File: src/rtl/lsu_ctrl_pkg.sv
// +--------------------------------------------------------------------+
// | lsu_ctrl_pkg : RAM mode encodings, FSM states, alignment helper      |
// | rev 1.0                                                              |
// +--------------------------------------------------------------------+
`default_nettype none

package lsu_ctrl_pkg;

  localparam logic [1:0] MODE_BYTE = 2'b00;
  localparam logic [1:0] MODE_HALF = 2'b01;
  localparam logic [1:0] MODE_WORD = 2'b10;
  localparam logic [1:0] MODE_ILL  = 2'b11;

  typedef enum logic [1:0] {
    IDLE   = 2'd0,
    ACCESS = 2'd1,
    RESP   = 2'd2
  } lsu_state_e;

  function automatic logic is_misaligned(input logic [1:0] size, input logic [1:0] addr_lo);
    case (size)
      MODE_BYTE: is_misaligned = 1'b0;
      MODE_HALF: is_misaligned = addr_lo[0];
      MODE_WORD: is_misaligned = (addr_lo != 2'b00);
      default:   is_misaligned = 1'b1;
    endcase
  endfunction

endpackage

`default_nettype wire

File: src/rtl/lsu_ctrl_if.sv
// +--------------------------------------------------------------------+
// | lsu_ctrl_if : CPU request/response bus plus word-organized RAM port  |
// | rev 1.0                                                              |
// +--------------------------------------------------------------------+
`default_nettype none

interface lsu_ctrl_if #(
  parameter int ADDR_WIDTH = 12
);
  logic                  req_valid;
  logic                  req_ready;
  logic                  req_we;
  logic [1:0]            req_size;
  logic                  req_unsigned;
  logic [ADDR_WIDTH-1:0] req_addr;
  logic [31:0]           req_wdata;
  logic                  resp_valid;
  logic [31:0]           resp_rdata;
  logic                  resp_err;
  logic [ADDR_WIDTH-1:0] ram_addr;
  logic [31:0]           ram_din;
  logic [1:0]            ram_mode;
  logic                  ram_str;
  logic                  ram_sel;
  logic                  ram_ld;
  logic [31:0]           ram_dout;

  modport slave (
    input  req_valid, req_we, req_size, req_unsigned, req_addr, req_wdata, ram_dout,
    output req_ready, resp_valid, resp_rdata, resp_err,
           ram_addr, ram_din, ram_mode, ram_str, ram_sel, ram_ld
  );

  modport master (
    output req_valid, req_we, req_size, req_unsigned, req_addr, req_wdata, ram_dout,
    input  req_ready, resp_valid, resp_rdata, resp_err,
           ram_addr, ram_din, ram_mode, ram_str, ram_sel, ram_ld
  );
endinterface

`default_nettype wire

File: src/rtl/lsu_ctrl_extend.sv
// +--------------------------------------------------------------------+
// | lsu_extend : sign/zero extension of right-aligned load data          |
// | rev 1.0                                                              |
// +--------------------------------------------------------------------+
`default_nettype none

module lsu_extend
  import lsu_ctrl_pkg::*;
(
  input  logic [31:0] data,
  input  logic [1:0]  size,
  input  logic        unsgn,
  output logic [31:0] result
);

  always_comb begin
    case (size)
      MODE_BYTE: result = {{24{data[7] & ~unsgn}}, data[7:0]};
      MODE_HALF: result = {{16{data[15] & ~unsgn}}, data[15:0]};
      default:   result = data;
    endcase
  end

endmodule

`default_nettype wire

File: src/rtl/lsu_ctrl.sv
// +--------------------------------------------------------------------+
// | lsu_ctrl : single-outstanding load/store unit driving a word RAM     |
// | rev 1.0                                                              |
// +--------------------------------------------------------------------+
`default_nettype none

module lsu_ctrl
  import lsu_ctrl_pkg::*;
#(
  parameter int ADDR_WIDTH  = 12,
  parameter int WAIT_CYCLES = 0
) (
  input  logic       clk,
  input  logic       clr,
  lsu_ctrl_if.slave  bus
);

  localparam logic [3:0] WAIT_LOAD = 4'(WAIT_CYCLES);

  lsu_state_e            state_q, state_d;
  logic [3:0]            cnt_q, cnt_d;
  logic                  we_q, we_d;
  logic [1:0]            size_q, size_d;
  logic                  uns_q, uns_d;
  logic [ADDR_WIDTH-1:0] addr_q, addr_d;
  logic [31:0]           wdata_q, wdata_d;
  logic [31:0]           rdata_q, rdata_d;
  logic                  err_q, err_d;
  logic                  resp_valid_q, resp_valid_d;
  logic                  req_ready_q, req_ready_d;
  logic                  ram_sel_q, ram_sel_d;
  logic                  ram_str_q, ram_str_d;
  logic [ADDR_WIDTH-1:0] ram_addr_q, ram_addr_d;
  logic [31:0]           ram_din_q, ram_din_d;
  logic [1:0]            ram_mode_q, ram_mode_d;
  logic [31:0]           ext_data;

  lsu_extend u_extend (
    .data   (bus.ram_dout),
    .size   (size_q),
    .unsgn  (uns_q),
    .result (ext_data)
  );

  always_comb begin
    state_d = state_q;
    cnt_d   = cnt_q;
    we_d    = we_q;
    size_d  = size_q;
    uns_d   = uns_q;
    addr_d  = addr_q;
    wdata_d = wdata_q;
    rdata_d = rdata_q;
    err_d   = err_q;

    case (state_q)
      IDLE: begin
        if (bus.req_valid) begin
          we_d    = bus.req_we;
          size_d  = bus.req_size;
          uns_d   = bus.req_unsigned;
          addr_d  = bus.req_addr;
          wdata_d = bus.req_wdata;
          cnt_d   = WAIT_LOAD;
          if (is_misaligned(bus.req_size, bus.req_addr[1:0])) begin
            state_d = RESP;
            rdata_d = '0;
            err_d   = 1'b1;
          end else begin
            state_d = ACCESS;
          end
        end
      end
      ACCESS: begin
        if (cnt_q == 4'd0) begin
          state_d = RESP;
          err_d   = 1'b0;
          rdata_d = we_q ? 32'd0 : ext_data;
        end else begin
          cnt_d = cnt_q - 4'd1;
        end
      end
      RESP:    state_d = IDLE;
      default: state_d = IDLE;
    endcase

    // Outputs are computed from the next state so they are clean flop outputs.
    req_ready_d  = (state_d == IDLE);
    resp_valid_d = (state_d == RESP);
    ram_sel_d    = (state_d == ACCESS);
    ram_str_d    = ram_sel_d && we_d && (cnt_d == 4'd0);
    ram_addr_d   = ram_sel_d ? addr_d  : '0;
    ram_din_d    = ram_sel_d ? wdata_d : '0;
    ram_mode_d   = ram_sel_d ? size_d  : '0;
  end

  always_ff @(posedge clk or posedge clr) begin
    if (clr) begin
      state_q      <= IDLE;
      cnt_q        <= '0;
      we_q         <= 1'b0;
      size_q       <= '0;
      uns_q        <= 1'b0;
      addr_q       <= '0;
      wdata_q      <= '0;
      rdata_q      <= '0;
      err_q        <= 1'b0;
      resp_valid_q <= 1'b0;
      req_ready_q  <= 1'b1;
      ram_sel_q    <= 1'b0;
      ram_str_q    <= 1'b0;
      ram_addr_q   <= '0;
      ram_din_q    <= '0;
      ram_mode_q   <= '0;
    end else begin
      state_q      <= state_d;
      cnt_q        <= cnt_d;
      we_q         <= we_d;
      size_q       <= size_d;
      uns_q        <= uns_d;
      addr_q       <= addr_d;
      wdata_q      <= wdata_d;
      rdata_q      <= rdata_d;
      err_q        <= err_d;
      resp_valid_q <= resp_valid_d;
      req_ready_q  <= req_ready_d;
      ram_sel_q    <= ram_sel_d;
      ram_str_q    <= ram_str_d;
      ram_addr_q   <= ram_addr_d;
      ram_din_q    <= ram_din_d;
      ram_mode_q   <= ram_mode_d;
    end
  end

  assign bus.req_ready  = req_ready_q;
  assign bus.resp_valid = resp_valid_q;
  assign bus.resp_rdata = rdata_q;
  assign bus.resp_err   = err_q;
  assign bus.ram_sel    = ram_sel_q;
  assign bus.ram_str    = ram_str_q;
  assign bus.ram_addr   = ram_addr_q;
  assign bus.ram_din    = ram_din_q;
  assign bus.ram_mode   = ram_mode_q;
  assign bus.ram_ld     = 1'b1;

endmodule

`default_nettype wire

File: src/flat_wrapper.sv
// flat-port wrapper written by rule: the top's interface ports become plain ports
module lsu_ctrl_flat import lsu_ctrl_pkg::*;
#(
  parameter int ADDR_WIDTH  = 12,
  parameter int WAIT_CYCLES = 0
)
  (clk, clr, bus_req_valid, bus_req_we, bus_req_size, bus_req_unsigned, bus_req_addr, bus_req_wdata, bus_ram_dout, bus_req_ready, bus_resp_valid, bus_resp_rdata, bus_resp_err, bus_ram_addr, bus_ram_din, bus_ram_mode, bus_ram_str, bus_ram_sel, bus_ram_ld);
  lsu_ctrl_if #(.ADDR_WIDTH(ADDR_WIDTH)) bus_i ();
  input  logic clk;
  input  logic clr;
  input wire logic [$bits(bus_i.req_valid)-1:0] bus_req_valid;
  input wire logic [$bits(bus_i.req_we)-1:0] bus_req_we;
  input wire logic [$bits(bus_i.req_size)-1:0] bus_req_size;
  input wire logic [$bits(bus_i.req_unsigned)-1:0] bus_req_unsigned;
  input wire logic [$bits(bus_i.req_addr)-1:0] bus_req_addr;
  input wire logic [$bits(bus_i.req_wdata)-1:0] bus_req_wdata;
  input wire logic [$bits(bus_i.ram_dout)-1:0] bus_ram_dout;
  output wire logic [$bits(bus_i.req_ready)-1:0] bus_req_ready;
  output wire logic [$bits(bus_i.resp_valid)-1:0] bus_resp_valid;
  output wire logic [$bits(bus_i.resp_rdata)-1:0] bus_resp_rdata;
  output wire logic [$bits(bus_i.resp_err)-1:0] bus_resp_err;
  output wire logic [$bits(bus_i.ram_addr)-1:0] bus_ram_addr;
  output wire logic [$bits(bus_i.ram_din)-1:0] bus_ram_din;
  output wire logic [$bits(bus_i.ram_mode)-1:0] bus_ram_mode;
  output wire logic [$bits(bus_i.ram_str)-1:0] bus_ram_str;
  output wire logic [$bits(bus_i.ram_sel)-1:0] bus_ram_sel;
  output wire logic [$bits(bus_i.ram_ld)-1:0] bus_ram_ld;
  assign bus_i.req_valid = bus_req_valid;
  assign bus_i.req_we = bus_req_we;
  assign bus_i.req_size = bus_req_size;
  assign bus_i.req_unsigned = bus_req_unsigned;
  assign bus_i.req_addr = bus_req_addr;
  assign bus_i.req_wdata = bus_req_wdata;
  assign bus_i.ram_dout = bus_ram_dout;
  assign bus_req_ready = bus_i.req_ready;
  assign bus_resp_valid = bus_i.resp_valid;
  assign bus_resp_rdata = bus_i.resp_rdata;
  assign bus_resp_err = bus_i.resp_err;
  assign bus_ram_addr = bus_i.ram_addr;
  assign bus_ram_din = bus_i.ram_din;
  assign bus_ram_mode = bus_i.ram_mode;
  assign bus_ram_str = bus_i.ram_str;
  assign bus_ram_sel = bus_i.ram_sel;
  assign bus_ram_ld = bus_i.ram_ld;
  lsu_ctrl #(.ADDR_WIDTH(ADDR_WIDTH), .WAIT_CYCLES(WAIT_CYCLES)) u_core (.clk(clk), .clr(clr), .bus(bus_i));
endmodule
File: config.mk
export PLATFORM = ihp-sg13g2
export DESIGN_NAME = lsu_ctrl_flat
export DESIGN_NICKNAME = d
export VERILOG_FILES = /design/src/rtl/lsu_ctrl_pkg.sv /design/src/rtl/lsu_ctrl_if.sv /design/src/rtl/lsu_ctrl_extend.sv /design/src/rtl/lsu_ctrl.sv /design/src/flat_wrapper.sv
export SDC_FILE = /design/constraint.sdc
export NUM_CORES = 1
export LEC_CHECK = 0
export BUFFER_PORTS_ARGS = -buffer_cell sg13g2_buf_2
export CAP_MARGIN = 20
export CORE_UTILIZATION = 35
export CTS_CLUSTER_DIAMETER = 80
export CTS_CLUSTER_SIZE = 5
export DETAILED_ROUTE_END_ITERATION = 8
export SLEW_MARGIN = 20
export SYNTH_ARGS = -nofsm -noshare
export SYNTH_HDL_FRONTEND = slang
export SYNTH_SLANG_ARGS = --single-unit
export TNS_END_PERCENT = 30
File: constraint.sdc
create_clock -name clk -period 2.45 [get_ports clk]
set_input_delay 0.1225 -clock clk [delete_from_list [all_inputs] [get_ports clk]]
set_output_delay 0.1225 -clock clk [all_outputs]
set_load 0.02 [all_outputs]
Word level (Yosys, flattened, before mapping)
Index checks and enable logic that the tools add are counted.

storage, ports and cells
  bits in latches = 0
  bits in writable memories = 0
  logic and storage cells = 72
  memory bits (read-only) = 0
  output and inout bits = 84
  bits of input ports = 83
  flip-flop bits (word level) = 137
  memories kept = 0

cells by class
  order comparisons = 0
  div/mod/pow operators = 0
  shifts and indexed selects = 0
  $mul = 0
  equality and inequality tests = 9
  muxes and demuxes = 31
  $add $sub $neg = 1
  reductions and logical operators = 12
  bitwise gates (word level) = 3

operators with widths
  cell                 number
  $mux 32              7
  $pmux 32 s2          2
  $mux 12              3
  $mux 2               6
  $eq 2x1->1 const B   4
  $logic_not 2->1      4
  $logic_not 4->1      2
  $mux 4               2
  $pmux 4 s2           1
  $mux 1               7
  $eq 2x2->1 const B   2
  $ne 2x1->1 const B   2
  $pmux 2 s2           1
  $reduce_and 4->1     1
  $reduce_bool 2->1    2
  $sub 4x1->4 const B  1
  $pmux 1 s3           1
  $and 1x1->1          2
  $logic_and 1x1->1    2
  $ne 2x2->1 const B   1
  $pmux 1 s2           1
  $reduce_and 2->1     1
  $not 1->1            1

Logic depth before layout (Yosys ltp)
Gate-level depths: netlist of the first run.

  word-level depth = 10
  gate-level depth with buffers = 8
  depth with buffers taken out = 6

Modules after synthesis
Synthesis of the first run repeated with hierarchy kept, for this count alone.

unflattened totals
  cells, all modules = 421
  area total of the unflattened synthesis = 9939.2 um^2

modules (own cells, without submodules)
  module      area an instance (um^2)  cells an instance  instances  sequential area each (um^2)
  lsu_ctrl    9266.1                   365                1          6613.5
  lsu_extend  673.1                    56                 1          0.0

Least setup slack after synthesis of the first run
Ideal clock, no wire load.

  path type = flip-flop to flip-flop
  start point = register, netlist name u_core.bus.ram_sel
  end point = register u_core.rdata_q[10] (netlist: u_core.bus.resp_rdata[10])
  setup time = 0.122 ns
  data arrival time = 0.900 ns
  stages on the path, launching flop included = 6
  buffers on the path = 1
  slack = 1.428 ns
  cell sequence = dfrbpq_1 > nand2b_1 > or2_1 > nand2_2 > buf_8 > mux2_1

RTL lines
  item                    line             source
  end signal: assignment  lsu_ctrl.sv:123  rdata_q <= rdata_d;
  end: declaration        lsu_ctrl.sv:27   logic [31:0] rdata_q, rdata_d;

==> out/qor.yml, run 1 <==
routing:
  drt_iter0_markers: 217
  ant_nets: 0
  wl_per_cell_um: 29.7
  drt_pass1_iterations: 4
  wirelength_metal2_um: 11500
  drc: 0
  metal3_length_um: 8970
  vias_per_cell: 5.52
  num_vias: 3857
  wl_metal4_um: 303
  wl_um: 20800
sta:
  drv_slew: 0
  worstMarginPinSlew_ns: 0.244
  period_needed_ns: 1.61
  setup_violations: 0
  finalClockSkew_ns: 0.00526
  fin_setup_tns_ns: 0
  slew_headroom: 0.903
  fmax_ghz: 0.621
  drv_fanout: 1
  hold_viol_final: 0
  rsz0062_at_grt: "no"
  finalCritPeriodShare: 0.657
yosys:
  netlist_area_sq_mm: 0.00976
  synth.distinct_cells: 27
  yosysMostFrequentCell: "dfrbpq_1"
  synth.cells.most_frequent: "dfrbpq_1, mux2_1, and2_1"
  syn_area_per_cell_sq_um: 24.7
  seq_area_frac_synth: 0.678
  syn-num-nets: 478
  synth_top_cell_area_share: 0.678
  synth_area_leaders: "dfrbpq_1, mux2_1, and2_1"
  synth_cells: 395
  yosysWarningCount: 1
  synth_top_area_cell: "dfrbpq_1"
  synth-main-ff-cell: "dfrbpq_1"
  ys_seq_elements: 135
floorplan:
  initial_utilization: 0.360
  coreArea_sq_mm: 0.0271
  io_pins: 167
  num_rows: 43
  die_width_um: 202
  tap_cells: 0
  dieArea_sq_mm: 0.0408
  die_h_um: 202
placed_design:
  io_buffers: 165
  place_congestion: 0.545
  place_hpwl_um: 15000
  placedInstanceArea_sq_mm: 0.0112
global_route:
  overflow: 0
  track_usage: 0.0689
  grt_pass1_vias: 4310
  antenna_found_initial: 0
  grt_pass1_wl_um: 31600
  grt_max_degree: 17
pwr:
  power.density_mw_per_mm2: 505
  internal-power_mw: 5.70
  ir_drop_uv: 5270
  combinationalPowerShare: 0.103
  p_sw_frac: 0.175
  power_frac_clock: 0.395
  total_power_mw: 6.92
  p_sw_mw: 1.21
  p_leak_nw: 961
  p_seq_frac: 0.502
clocking:
  cts_root_buf: "buf_8"
  cts.path.max_buffers: 3
  htree_levels: 5
  clock-sinks: 135
  path_clk_slew_ns: 0.03
  postCtsSetupBuffers: 0
  clkLatencyLatePin_ns: 0.36
  cts_tree: "built"
  numCtsBuffers: 49
critical_path:
  rrSetupSlack_ns: 0.84
  ff2ff_path_depth: 8
  r2r-end: "u_core.bus.resp_rdata[3]"
  startpoint_type: "register"
  worst_path_most_repeated_cell: "buf_1"
  r2r_start: "u_core.bus.ram_sel"
  cp_cell_sequence: "nand2b_1 > or2_1 > nand2_2 > buf_1 > buf_1 > buf_1 > nand3_1 > o21ai_1"
  critPathMaxStageDelay_ns: 0.24
  cp_max_fo: 8
  critPathCaptureType: "register"
  cpMaxStageDelayCell: "dfrbpq_1"
  path_class: "reg2reg"
  crit_required_ns: 2.67
  cp_data_arrival_time_ns: 1.83
min_path:
  hold_path.class: "in2async"
run:
  drv_cap: 0
final_layout:
  postLayoutCellArea_sq_mm: 0.0137
  drive_gt1_frac: 0.323
  finalNetCount: 777
  antenna_cells: 0
  area_delta_synth_final_pct: 40.4
run_status:
  violations: "fanout limit"
  outcome: "finished with violations"
cells in the final DEF (no fill, tap or decap):
| master | netlist | final |
|---|---|---|
| nand2_2 | 2 | 2 |
| mux2_2 | 1 | 1 |
| or3_1 | 2 | 2 |
| nor2b_1 | 2 | 2 |
| nand2_1 | 19 | 19 |
| o21ai_1 | 23 | 23 |
| nor2_1 | 3 | 3 |
| inv_2 | 0 | 1 |
| buf_16 | 0 | 16 |
| buf_1 | 6 | 46 |
| a21oi_1 | 28 | 28 |
| tiehi | 1 | 1 |
| nor2_2 | 2 | 2 |
| nor4_1 | 1 | 1 |
| buf_8 | 13 | 33 |
| buf_2 | 5 | 169 |
| dfrbpq_1 | 135 | 135 |
| nand3_1 | 8 | 8 |
| or2_1 | 2 | 2 |
| a21o_1 | 1 | 1 |
| nand2b_2 | 1 | 1 |
| or4_1 | 2 | 2 |
| nand4_1 | 1 | 1 |
| dlygate4sd3_1 | 0 | 57 |
| or3_2 | 1 | 1 |
| and2_1 | 49 | 49 |
| nand3b_1 | 1 | 1 |
| mux2_1 | 71 | 71 |
| nand2b_1 | 1 | 1 |
| inv_1 | 14 | 20 |
power groups by stage:
stage               registers (mW)  clock network, mW  logic (mW)
floorplan                     3.53                  0       0.424
global route                  3.49               2.86       0.775
global placement              3.49                  0       0.644
CTS                           3.48               2.76       0.717
finish                        3.47               2.73       0.712
detailed placement            3.49                  0       0.661
registers in the layout (all words and copies together), names as in the netlist:
name	count
u_core.bus.ram_sel	1
u_core.we_q	1
u_core.bus.ram_addr	12
u_core.size_q	2
u_core.cnt_q	4
u_core.addr_q	12
u_core.uns_q	1
u_core.bus.ram_din	32
u_core.bus.resp_valid	1
u_core.bus.resp_err	1
u_core.bus.resp_rdata	32
u_core.bus.req_ready	1
u_core.bus.ram_str	1
u_core.wdata_q	32
u_core.bus.ram_mode	2
kinds of logic after synthesis:
kind of cell / share of synthesized area
compound gates: 0.0487
buf+inv: 0.0483
flops: 0.678
mux: 0.134
other cells: 0.000744
simple gates: 0.0905
per-stage QoR:
stage	cells	util	hold WS, ns	worst slack, ns
after detailed placement	586	0.415	0.289	0.898
after global placement	586	0.415	0.283	0.987
after global routing	699	0.506	0.00281	0.744
after floorplan	395	-	0.221	0.941
after CTS	699	0.506	0.00119	0.890
final	699	0.506	0.0215	0.840
what timing repair did:
item | 4_1_cts | 5_1_grt
hold buffers | 57 | 0
resized for setup | 0 | 0
endpoints found under the hold margin | 57 | 0
cell type report:
type | instances | area [sq um]
inverter | 14 | 78.0
multi-input combinational | 221 | 2670
clock buffer | 49 | 1500
timing repair buffer | 272 | 2800
tie | 1 | 7.26
fill | 1449 | 13400
clock inverter | 7 | 38.1
sequential | 135 | 6610
worst max path at each step:
stage / startpoint / to
after global routing: u_core.bus.ram_sel / u_core.bus.resp_rdata[1]
after CTS: u_core.bus.ram_sel / u_core.bus.ram_addr[11]
after detailed placement: u_core.bus.ram_sel / u_core.bus.ram_din[31]
final: u_core.bus.ram_sel / u_core.bus.resp_rdata[3]
after floorplan: clr / u_core.addr_q[0]
after global placement: u_core.bus.ram_sel / u_core.bus.ram_din[9]
per-layer routing:
layer,up-vias,global-route usage,share of wire
Metal5,-,0,0
Metal4,0,0.00227,0.015
Metal3,36,0.108,0.43
Metal2,1766,0.173,0.55
Metal1,2055,-,-
critical path: cells and delay by family (launching register included):
family	cells	cell delay (ns)
AO/OA/AOI/OAI	1	0.07
buffers and inverters	3	0.57
flip-flops	1	0.24
AND/OR/NAND/NOR	4	0.57
Note: power is estimated with default switching activity, not from simulation.
==> inputs of run 2 (changes only) <==
--- a/config.mk
+++ b/config.mk
@@ -5,6 +5,7 @@
 export SDC_FILE = /design/constraint.sdc
 export NUM_CORES = 1
 export LEC_CHECK = 0
+export ABC_AREA = 1
 export BUFFER_PORTS_ARGS = -buffer_cell sg13g2_buf_2
 export CAP_MARGIN = 20
 export CORE_UTILIZATION = 35
==> constraint.sdc (replaced) <==
create_clock -name clk -period 1.35 [get_ports clk]
set_input_delay 0.0675 -clock clk [delete_from_list [all_inputs] [get_ports clk]]
set_output_delay 0.0675 -clock clk [all_outputs]
set_load 0.02 [all_outputs]
==> out/qor.yml, run 2 <==
run_status:
  outcome: "finished with violations"  # unchanged
  violations: "fanout limit"  # unchanged
routing:
  metal3_length_um: 10800  # was 8970 um
  wirelength_metal2_um: 11400  # was 11,500 um
  wl_per_cell_um: 25.0  # was 29.7 um
  drt_pass1_iterations: 4  # unchanged
  ant_nets: 0  # unchanged
  drt_iter0_markers: 156  # was 217
  dr.max_layer_used: "Metal4"  # unchanged
  drc: 0  # unchanged
  num_vias: 4606  # was 3,857
  wl_metal4_um: 189  # was 303 um
  wl_um: 22400  # was 20,800 um
  vias_per_cell: 5.14  # was 5.52
sta:
  period_needed_ns: 1.24  # was 1.61 ns
  slew_headroom: 0.902  # was 0.903
  worstMarginPinSlew_ns: 0.246  # was 0.244 ns
  fin_ws_ns: 0.106  # was 0.840 ns
  fin_setup_tns_ns: 0  # unchanged
  drv_slew: 0  # unchanged
  setup_violations: 0  # unchanged
  fmax_ghz: 0.804  # was 0.621 GHz
  rsz0062_at_grt: "no"  # unchanged
  hold_viol_final: 0  # unchanged
  finalClockSkew_ns: 0.00563  # was 0.00526 ns
  drv_fanout: 1  # unchanged
  finalCritPeriodShare: 0.922  # was 0.657
critical_path:
  r2r_start: "u_core.cnt_q[0]"  # was u_core.bus.ram_sel
  rrSetupSlack_ns: 0.11  # was 0.84 ns
  crit_required_ns: 1.58  # was 2.67 ns
  startpoint_type: "register"  # unchanged
  ff2ff_path_depth: 8  # unchanged
  cp-startpoint: "u_core.cnt_q[0]"  # was u_core.bus.ram_sel
  critPathCaptureType: "register"  # unchanged
  r2r-end: "u_core.bus.resp_rdata[26]"  # was u_core.bus.resp_rdata[3]
  cp_max_fo: 8  # unchanged
  path_class: "reg2reg"  # unchanged
  cp_data_arrival_time_ns: 1.47  # was 1.83 ns
floorplan:
  coreArea_sq_mm: 0.0280  # was 0.0271 sq mm
  io_pins: 167  # unchanged
  num_rows: 44  # was 43
  dieArea_sq_mm: 0.0416  # was 0.0408 sq mm
  initial_utilization: 0.356  # was 0.360
  die_h_um: 204  # was 202 um
  tap_cells: 0  # unchanged
  die_width_um: 204  # was 202 um
clocking:
  cts.path.max_buffers: 3  # unchanged
  htree_levels: 5  # unchanged
  clkLatencyLatePin_ns: 0.36  # about the same
  cts_root_buf: "buf_8"  # unchanged
  numCtsBuffers: 49  # unchanged
  cts_tree: "built"  # unchanged
  path_clk_slew_ns: 0.02  # was 0.03 ns
  clock-sinks: 135  # unchanged
final_layout:
  layout_commonest_cell: "buf_2"  # unchanged
  multi_input_area_sq_mm: 0.00248  # was 0.00267 sq mm
  fillCellCount: 1495  # was 1,449
  final_util: 0.522  # was 0.506
  antenna_cells: 0  # unchanged
  seqCellArea_sq_mm: 0.00661  # unchanged
  area_delta_synth_final_pct: 46.4  # was 40.4%
  layout_common_cells: "buf_2, dfrbpq_1, inv_1"  # was buf_2, dfrbpq_1, mux2_1
  drive_gt1_frac: 0.275  # was 0.323
  finalNetCount: 974  # was 777
global_route:
  track_usage: 0.0722  # was 0.0689
  grt_pass1_vias: 5004  # was 4,310
  grt_pass1_wl_um: 34200  # was 31,600 um
  antenna_found_initial: 0  # unchanged
  grt_max_degree: 17  # unchanged
  overflow: 0  # unchanged
placed_design:
  place_hpwl_um: 16100  # was 15,000 um
  dpl_worst_slack_ns: 0.0997  # was 0.898 ns
  io_buffers: 165  # unchanged
  place_congestion: 0.548  # was 0.545
yosys:
  synth.cells.most_frequent: "dfrbpq_1, inv_1, o21ai_1"  # was dfrbpq_1, mux2_1, and2_1
  yosysWarningCount: 1  # unchanged
  synth-main-ff-cell: "dfrbpq_1"  # unchanged
  syn-num-nets: 644  # was 478
  yosysMostFrequentCell: "dfrbpq_1"  # unchanged
  synth.distinct_cells: 19  # was 27
  synth_area_leaders: "dfrbpq_1, o21ai_1, inv_1"  # was dfrbpq_1, mux2_1, and2_1
  synth_cells: 561  # was 395
  ys_seq_elements: 135  # unchanged
  synth_top_cell_area_share: 0.662  # was 0.678
  syn_area_per_cell_sq_um: 17.8  # was 24.7 sq um
  netlist_area_sq_mm: 0.00998  # was 0.00976 sq mm
  seq_area_frac_synth: 0.662  # was 0.678
  synth_top_area_cell: "dfrbpq_1"  # unchanged
min_path:
  hold_end: "u_core.addr_q[1]"
  hold_depth: 5
  hold_start: "bus_req_addr[1]"
  hold_path.class: "in2reg"  # was in2async
pwr:
  p_leak_nw: 975  # was 961 nW
  ir_drop_uv: 17900  # was 5270 uV
  power.density_mw_per_mm2: 1140  # was 505 mW/mm^2
run:
  drv_cap: 0  # unchanged
## run 2: layout make-up
cell class | count | area share
clock inverters | 7 | 0.00261
repair buffers | 311 | 0.233
clock buffers | 49 | 0.103
inverters | 104 | 0.0392
flip-flops and latches | 135 | 0.453
tie cells | 1 | 0.000497
multi-input cells | 289 | 0.170
## run 2: how the worst max path moves through the flow
stage	slack, ns	endpoint
after global placement	0.1	u_core.bus.ram_din[29]
after floorplan	0.28	u_core.bus.resp_rdata[10]
final	0.11	u_core.bus.resp_rdata[26]
after detailed placement	0.1	u_core.bus.ram_din[7]
after global routing	0.01	u_core.bus.resp_rdata[18]
after CTS	0.10	u_core.bus.ram_din[1]
## run 2: worst max-delay path, cell delays in order, from the launching register on
cell	delay, ns
dfrbpq_1	0.19
nor2_1	0.13
nand3_1	0.19
nand2b_1	0.13
nand2_2	0.10
buf_8	0.11
buf_1	0.10
nand3_1	0.09
o21ai_1	0.06
## run 2: logic make-up after synthesis
kind of cell,after synthesis,synth area share
AOI/OAI and AO/OA,91,0.0827
xor gates and xnor gates,2,0.00291
buffers and inverters,136,0.0883
DFF,135,0.662
other,1,0.000727
and+or+nand+nor,196,0.163
## run 2: through the flow
| stage | total power, mW | area, sq um | hold WS, ns | instances |
|---|---|---|---|---|
| after floorplan | 10.0 | 9990 | 0.167 | 561 |
| after global placement | 11.5 | 11900 | 0.241 | 771 |
| after detailed placement | 11.6 | 11900 | 0.242 | 771 |
| after CTS | 16.7 | 14600 | 0.000726 | 895 |
| after global routing | 17.4 | 14600 | 0.00597 | 896 |
| final | 16.6 | 14600 | 0.0136 | 896 |
## run 2: where the power goes
part	internal [mW]	switching, mW
sequential	7.48	0.332
combinational	1.64	2.22
clock	3.52	1.44
total	12.6	3.99
## run 2: per-layer routing
metal | global-route usage | vias up
Metal1 | - | 2516
Metal2 | 0.170 | 2052
Metal3 | 0.122 | 38
Metal4 | 0.000857 | 0
Metal5 | 0 | -
## run 2: repair_timing
item	in CTS	in global routing
hold endpoints to repair	112	0
setup buffers	0	1
resized for setup	0	1
setup endpoints to repair	0	13
hold buffers	68	0
==> inputs of run 3 (changes only) <==
--- a/config.mk
+++ b/config.mk
@@ -7,11 +7,14 @@
 export LEC_CHECK = 0
 export ABC_AREA = 1
 export BUFFER_PORTS_ARGS = -buffer_cell sg13g2_buf_2
-export CAP_MARGIN = 20
+export CAP_MARGIN = 25
+export CELL_PAD_IN_SITES_DETAIL_PLACEMENT = 1
+export CELL_PAD_IN_SITES_GLOBAL_PLACEMENT = 1
 export CORE_UTILIZATION = 35
 export CTS_CLUSTER_DIAMETER = 80
 export CTS_CLUSTER_SIZE = 5
 export DETAILED_ROUTE_END_ITERATION = 8
+export PLACE_DENSITY_LB_ADDON = 0.1
 export SLEW_MARGIN = 20
 export SYNTH_ARGS = -nofsm -noshare
 export SYNTH_HDL_FRONTEND = slang
==> out/qor.yml, run 3 (synthesis results as in run 2) <==
run_status:
  outcome: "finished with violations"  # unchanged
  violations: "fanout limit"  # unchanged
sta:
  worstMarginPinSlew_ns: 0.272  # was 0.246 ns
  drv_slew: 0  # unchanged
  hold_viol_final: 0  # unchanged
  slew_headroom: 0.892  # was 0.902
  period_needed_ns: 1.19  # was 1.24 ns
  fmax_ghz: 0.839  # was 0.804 GHz
  rsz0062_at_grt: "no"  # unchanged
  setup_violations: 0  # unchanged
  drv_fanout: 1  # unchanged
  finalCritPeriodShare: 0.883  # was 0.922
  fin_setup_tns_ns: 0  # unchanged
  finalClockSkew_ns: 0.0110  # was 0.00563 ns
min_path:
  hold_depth: 5  # unchanged
  hold_path.class: "in2reg"  # unchanged
  hold_start: "bus_ram_dout[30]"  # was bus_req_addr[1]
  hold_end: "u_core.bus.resp_rdata[30]"  # was u_core.addr_q[1]
placed_design:
  io_buffers: 165  # unchanged
  place_congestion: 0.535  # was 0.548
  place_hpwl_um: 17400  # was 16,100 um
  placedInstanceArea_sq_mm: 0.0119  # about the same
critical_path:
  cp_max_fo: 8  # unchanged
  crit_required_ns: 1.59  # was 1.58 ns
  startpoint_type: "register"  # unchanged
  ff2ff_path_depth: 7  # was 8
  path_class: "reg2reg"  # unchanged
  r2r_start: "u_core.bus.ram_sel"  # was u_core.cnt_q[0]
  r2r-end: "u_core.bus.resp_rdata[14]"  # was u_core.bus.resp_rdata[26]
  rrSetupSlack_ns: 0.16  # was 0.11 ns
  cp_data_arrival_time_ns: 1.43  # was 1.47 ns
  critPathCaptureType: "register"  # unchanged
routing:
  wirelength_metal2_um: 13100  # was 11,400 um
  metal3_length_um: 10400  # was 10,800 um
  ant_nets: 0  # unchanged
  drc: 0  # unchanged
  vias_per_cell: 5.25  # was 5.14
  num_vias: 4704  # was 4,606
  dr.max_layer_used: "Metal4"  # unchanged
  drt_iter0_markers: 189  # was 156
  wl_per_cell_um: 26.4  # was 25.0 um
  wl_metal4_um: 135  # was 189 um
  wl_um: 23700  # was 22,400 um
  drt_pass1_iterations: 4  # unchanged
clocking:
  clock-sinks: 135  # unchanged
  path_clk_slew_ns: 0.02  # about the same
  htree_levels: 5  # unchanged
  cts.path.max_buffers: 3  # unchanged
  clkLatencyLatePin_ns: 0.37  # was 0.36 ns
  cts_root_buf: "buf_8"  # unchanged
  numCtsBuffers: 49  # unchanged
  cts_tree: "built"  # unchanged
final_layout:
  seqCellArea_sq_mm: 0.00661  # unchanged
  layout_common_cells: "buf_2, dfrbpq_1, inv_1"  # unchanged
  area_delta_synth_final_pct: 45.1  # was 46.4%
  finalNetCount: 974  # unchanged
  layout_commonest_cell: "buf_2"  # unchanged
  drive_gt1_frac: 0.268  # was 0.275
  postLayoutCellArea_sq_mm: 0.0145  # was 0.0146 sq mm
  fillCellCount: 1817  # was 1,495
  antenna_cells: 0  # unchanged
  multi_input_area_sq_mm: 0.00249  # was 0.00248 sq mm
global_route:
  track_usage: 0.0771  # was 0.0722
  grt_pass1_vias: 5305  # was 5,004
  overflow: 0  # unchanged
  antenna_found_initial: 0  # unchanged
  grt_max_degree: 17  # unchanged
  grt_pass1_wl_um: 36400  # was 34,200 um
pwr:
  p_leak_nw: 888  # was 975 nW
  ir_drop_uv: 14900  # was 17,900 uV
  power.density_mw_per_mm2: 1140  # about the same
floorplan:
  dieArea_sq_mm: 0.0416  # unchanged
  io_pins: 167  # unchanged
  tap_cells: 0  # unchanged
  initial_utilization: 0.356  # unchanged
  num_rows: 44  # unchanged
  die_h_um: 204  # unchanged
  die_width_um: 204  # unchanged
  coreArea_sq_mm: 0.0280  # unchanged
run:
  drv_cap: 0  # unchanged
run 3: layer usage:
layer | GRT usage | up-vias
Metal1 | - | 2524
Metal5 | 0 | -
Metal3 | 0.120 | 31
Metal2 | 0.197 | 2149
Metal4 | 0.000214 | 0
run 3: stage by stage:
stage,hold WS (ns),std cells,util,setup slack (ns),power [mW]
4_1_cts,0.00208,895,0.516,0.0539,16.7
6_report,0.0282,896,0.517,0.157,16.6
2_1_floorplan,0.167,561,-,0.277,10.0
3_3_place_gp,0.238,774,0.423,0.149,11.4
5_1_grt,0.00603,896,0.517,0.00772,17.4
3_5_place_dp,0.246,774,0.423,0.0782,11.5
run 3: worst max path at each step:
stage | from | endpoint | slack (ns) | cells past startpoint
after floorplan | u_core.bus.ram_sel | u_core.bus.resp_rdata[10] | 0.28 | 7
after global placement | u_core.cnt_q[0] | u_core.bus.ram_din[23] | 0.15 | 8
after detailed placement | u_core.cnt_q[0] | u_core.bus.ram_addr[10] | 0.08 | 8
after CTS | u_core.cnt_q[0] | u_core.bus.ram_din[23] | 0.05 | 8
after global routing | u_core.bus.ram_sel | u_core.bus.resp_rdata[9] | 0.008 | 6
final | u_core.bus.ram_sel | u_core.bus.resp_rdata[14] | 0.16 | 7
run 3: worst max-delay path: stages (launching register included):
cell,delay (ns)
dfrbpq_1,0.21
nor3_2,0.18
nand3_1,0.17
nand2_2,0.12
buf_8,0.11
buf_4,0.11
buf_1,0.09
o21ai_1,0.07
run 3: area by class of cell:
class | instances | share of cell area
Multi-Input combinational cell | 289 | 0.172
Clock buffer | 49 | 0.104
Clock inverter | 7 | 0.00263
Timing Repair Buffer | 311 | 0.225
Sequential cell | 135 | 0.456
Tie cell | 1 | 0.000501
Inverter | 104 | 0.0398
run 3: power by group:
group	switching, mW	internal (mW)	total, mW
combinational	2.23	1.54	3.77
sequential	0.326	7.48	7.81
clock	1.45	3.52	4.97
run 3: what timing repair did:
item                                    4_1_cts  5_1_grt
hold endpoints to repair                    110        0
setup buffers                                 0        1
hold buffers                                 65        0
endpoints found under the setup margin        0       58
resized for setup                             0        3
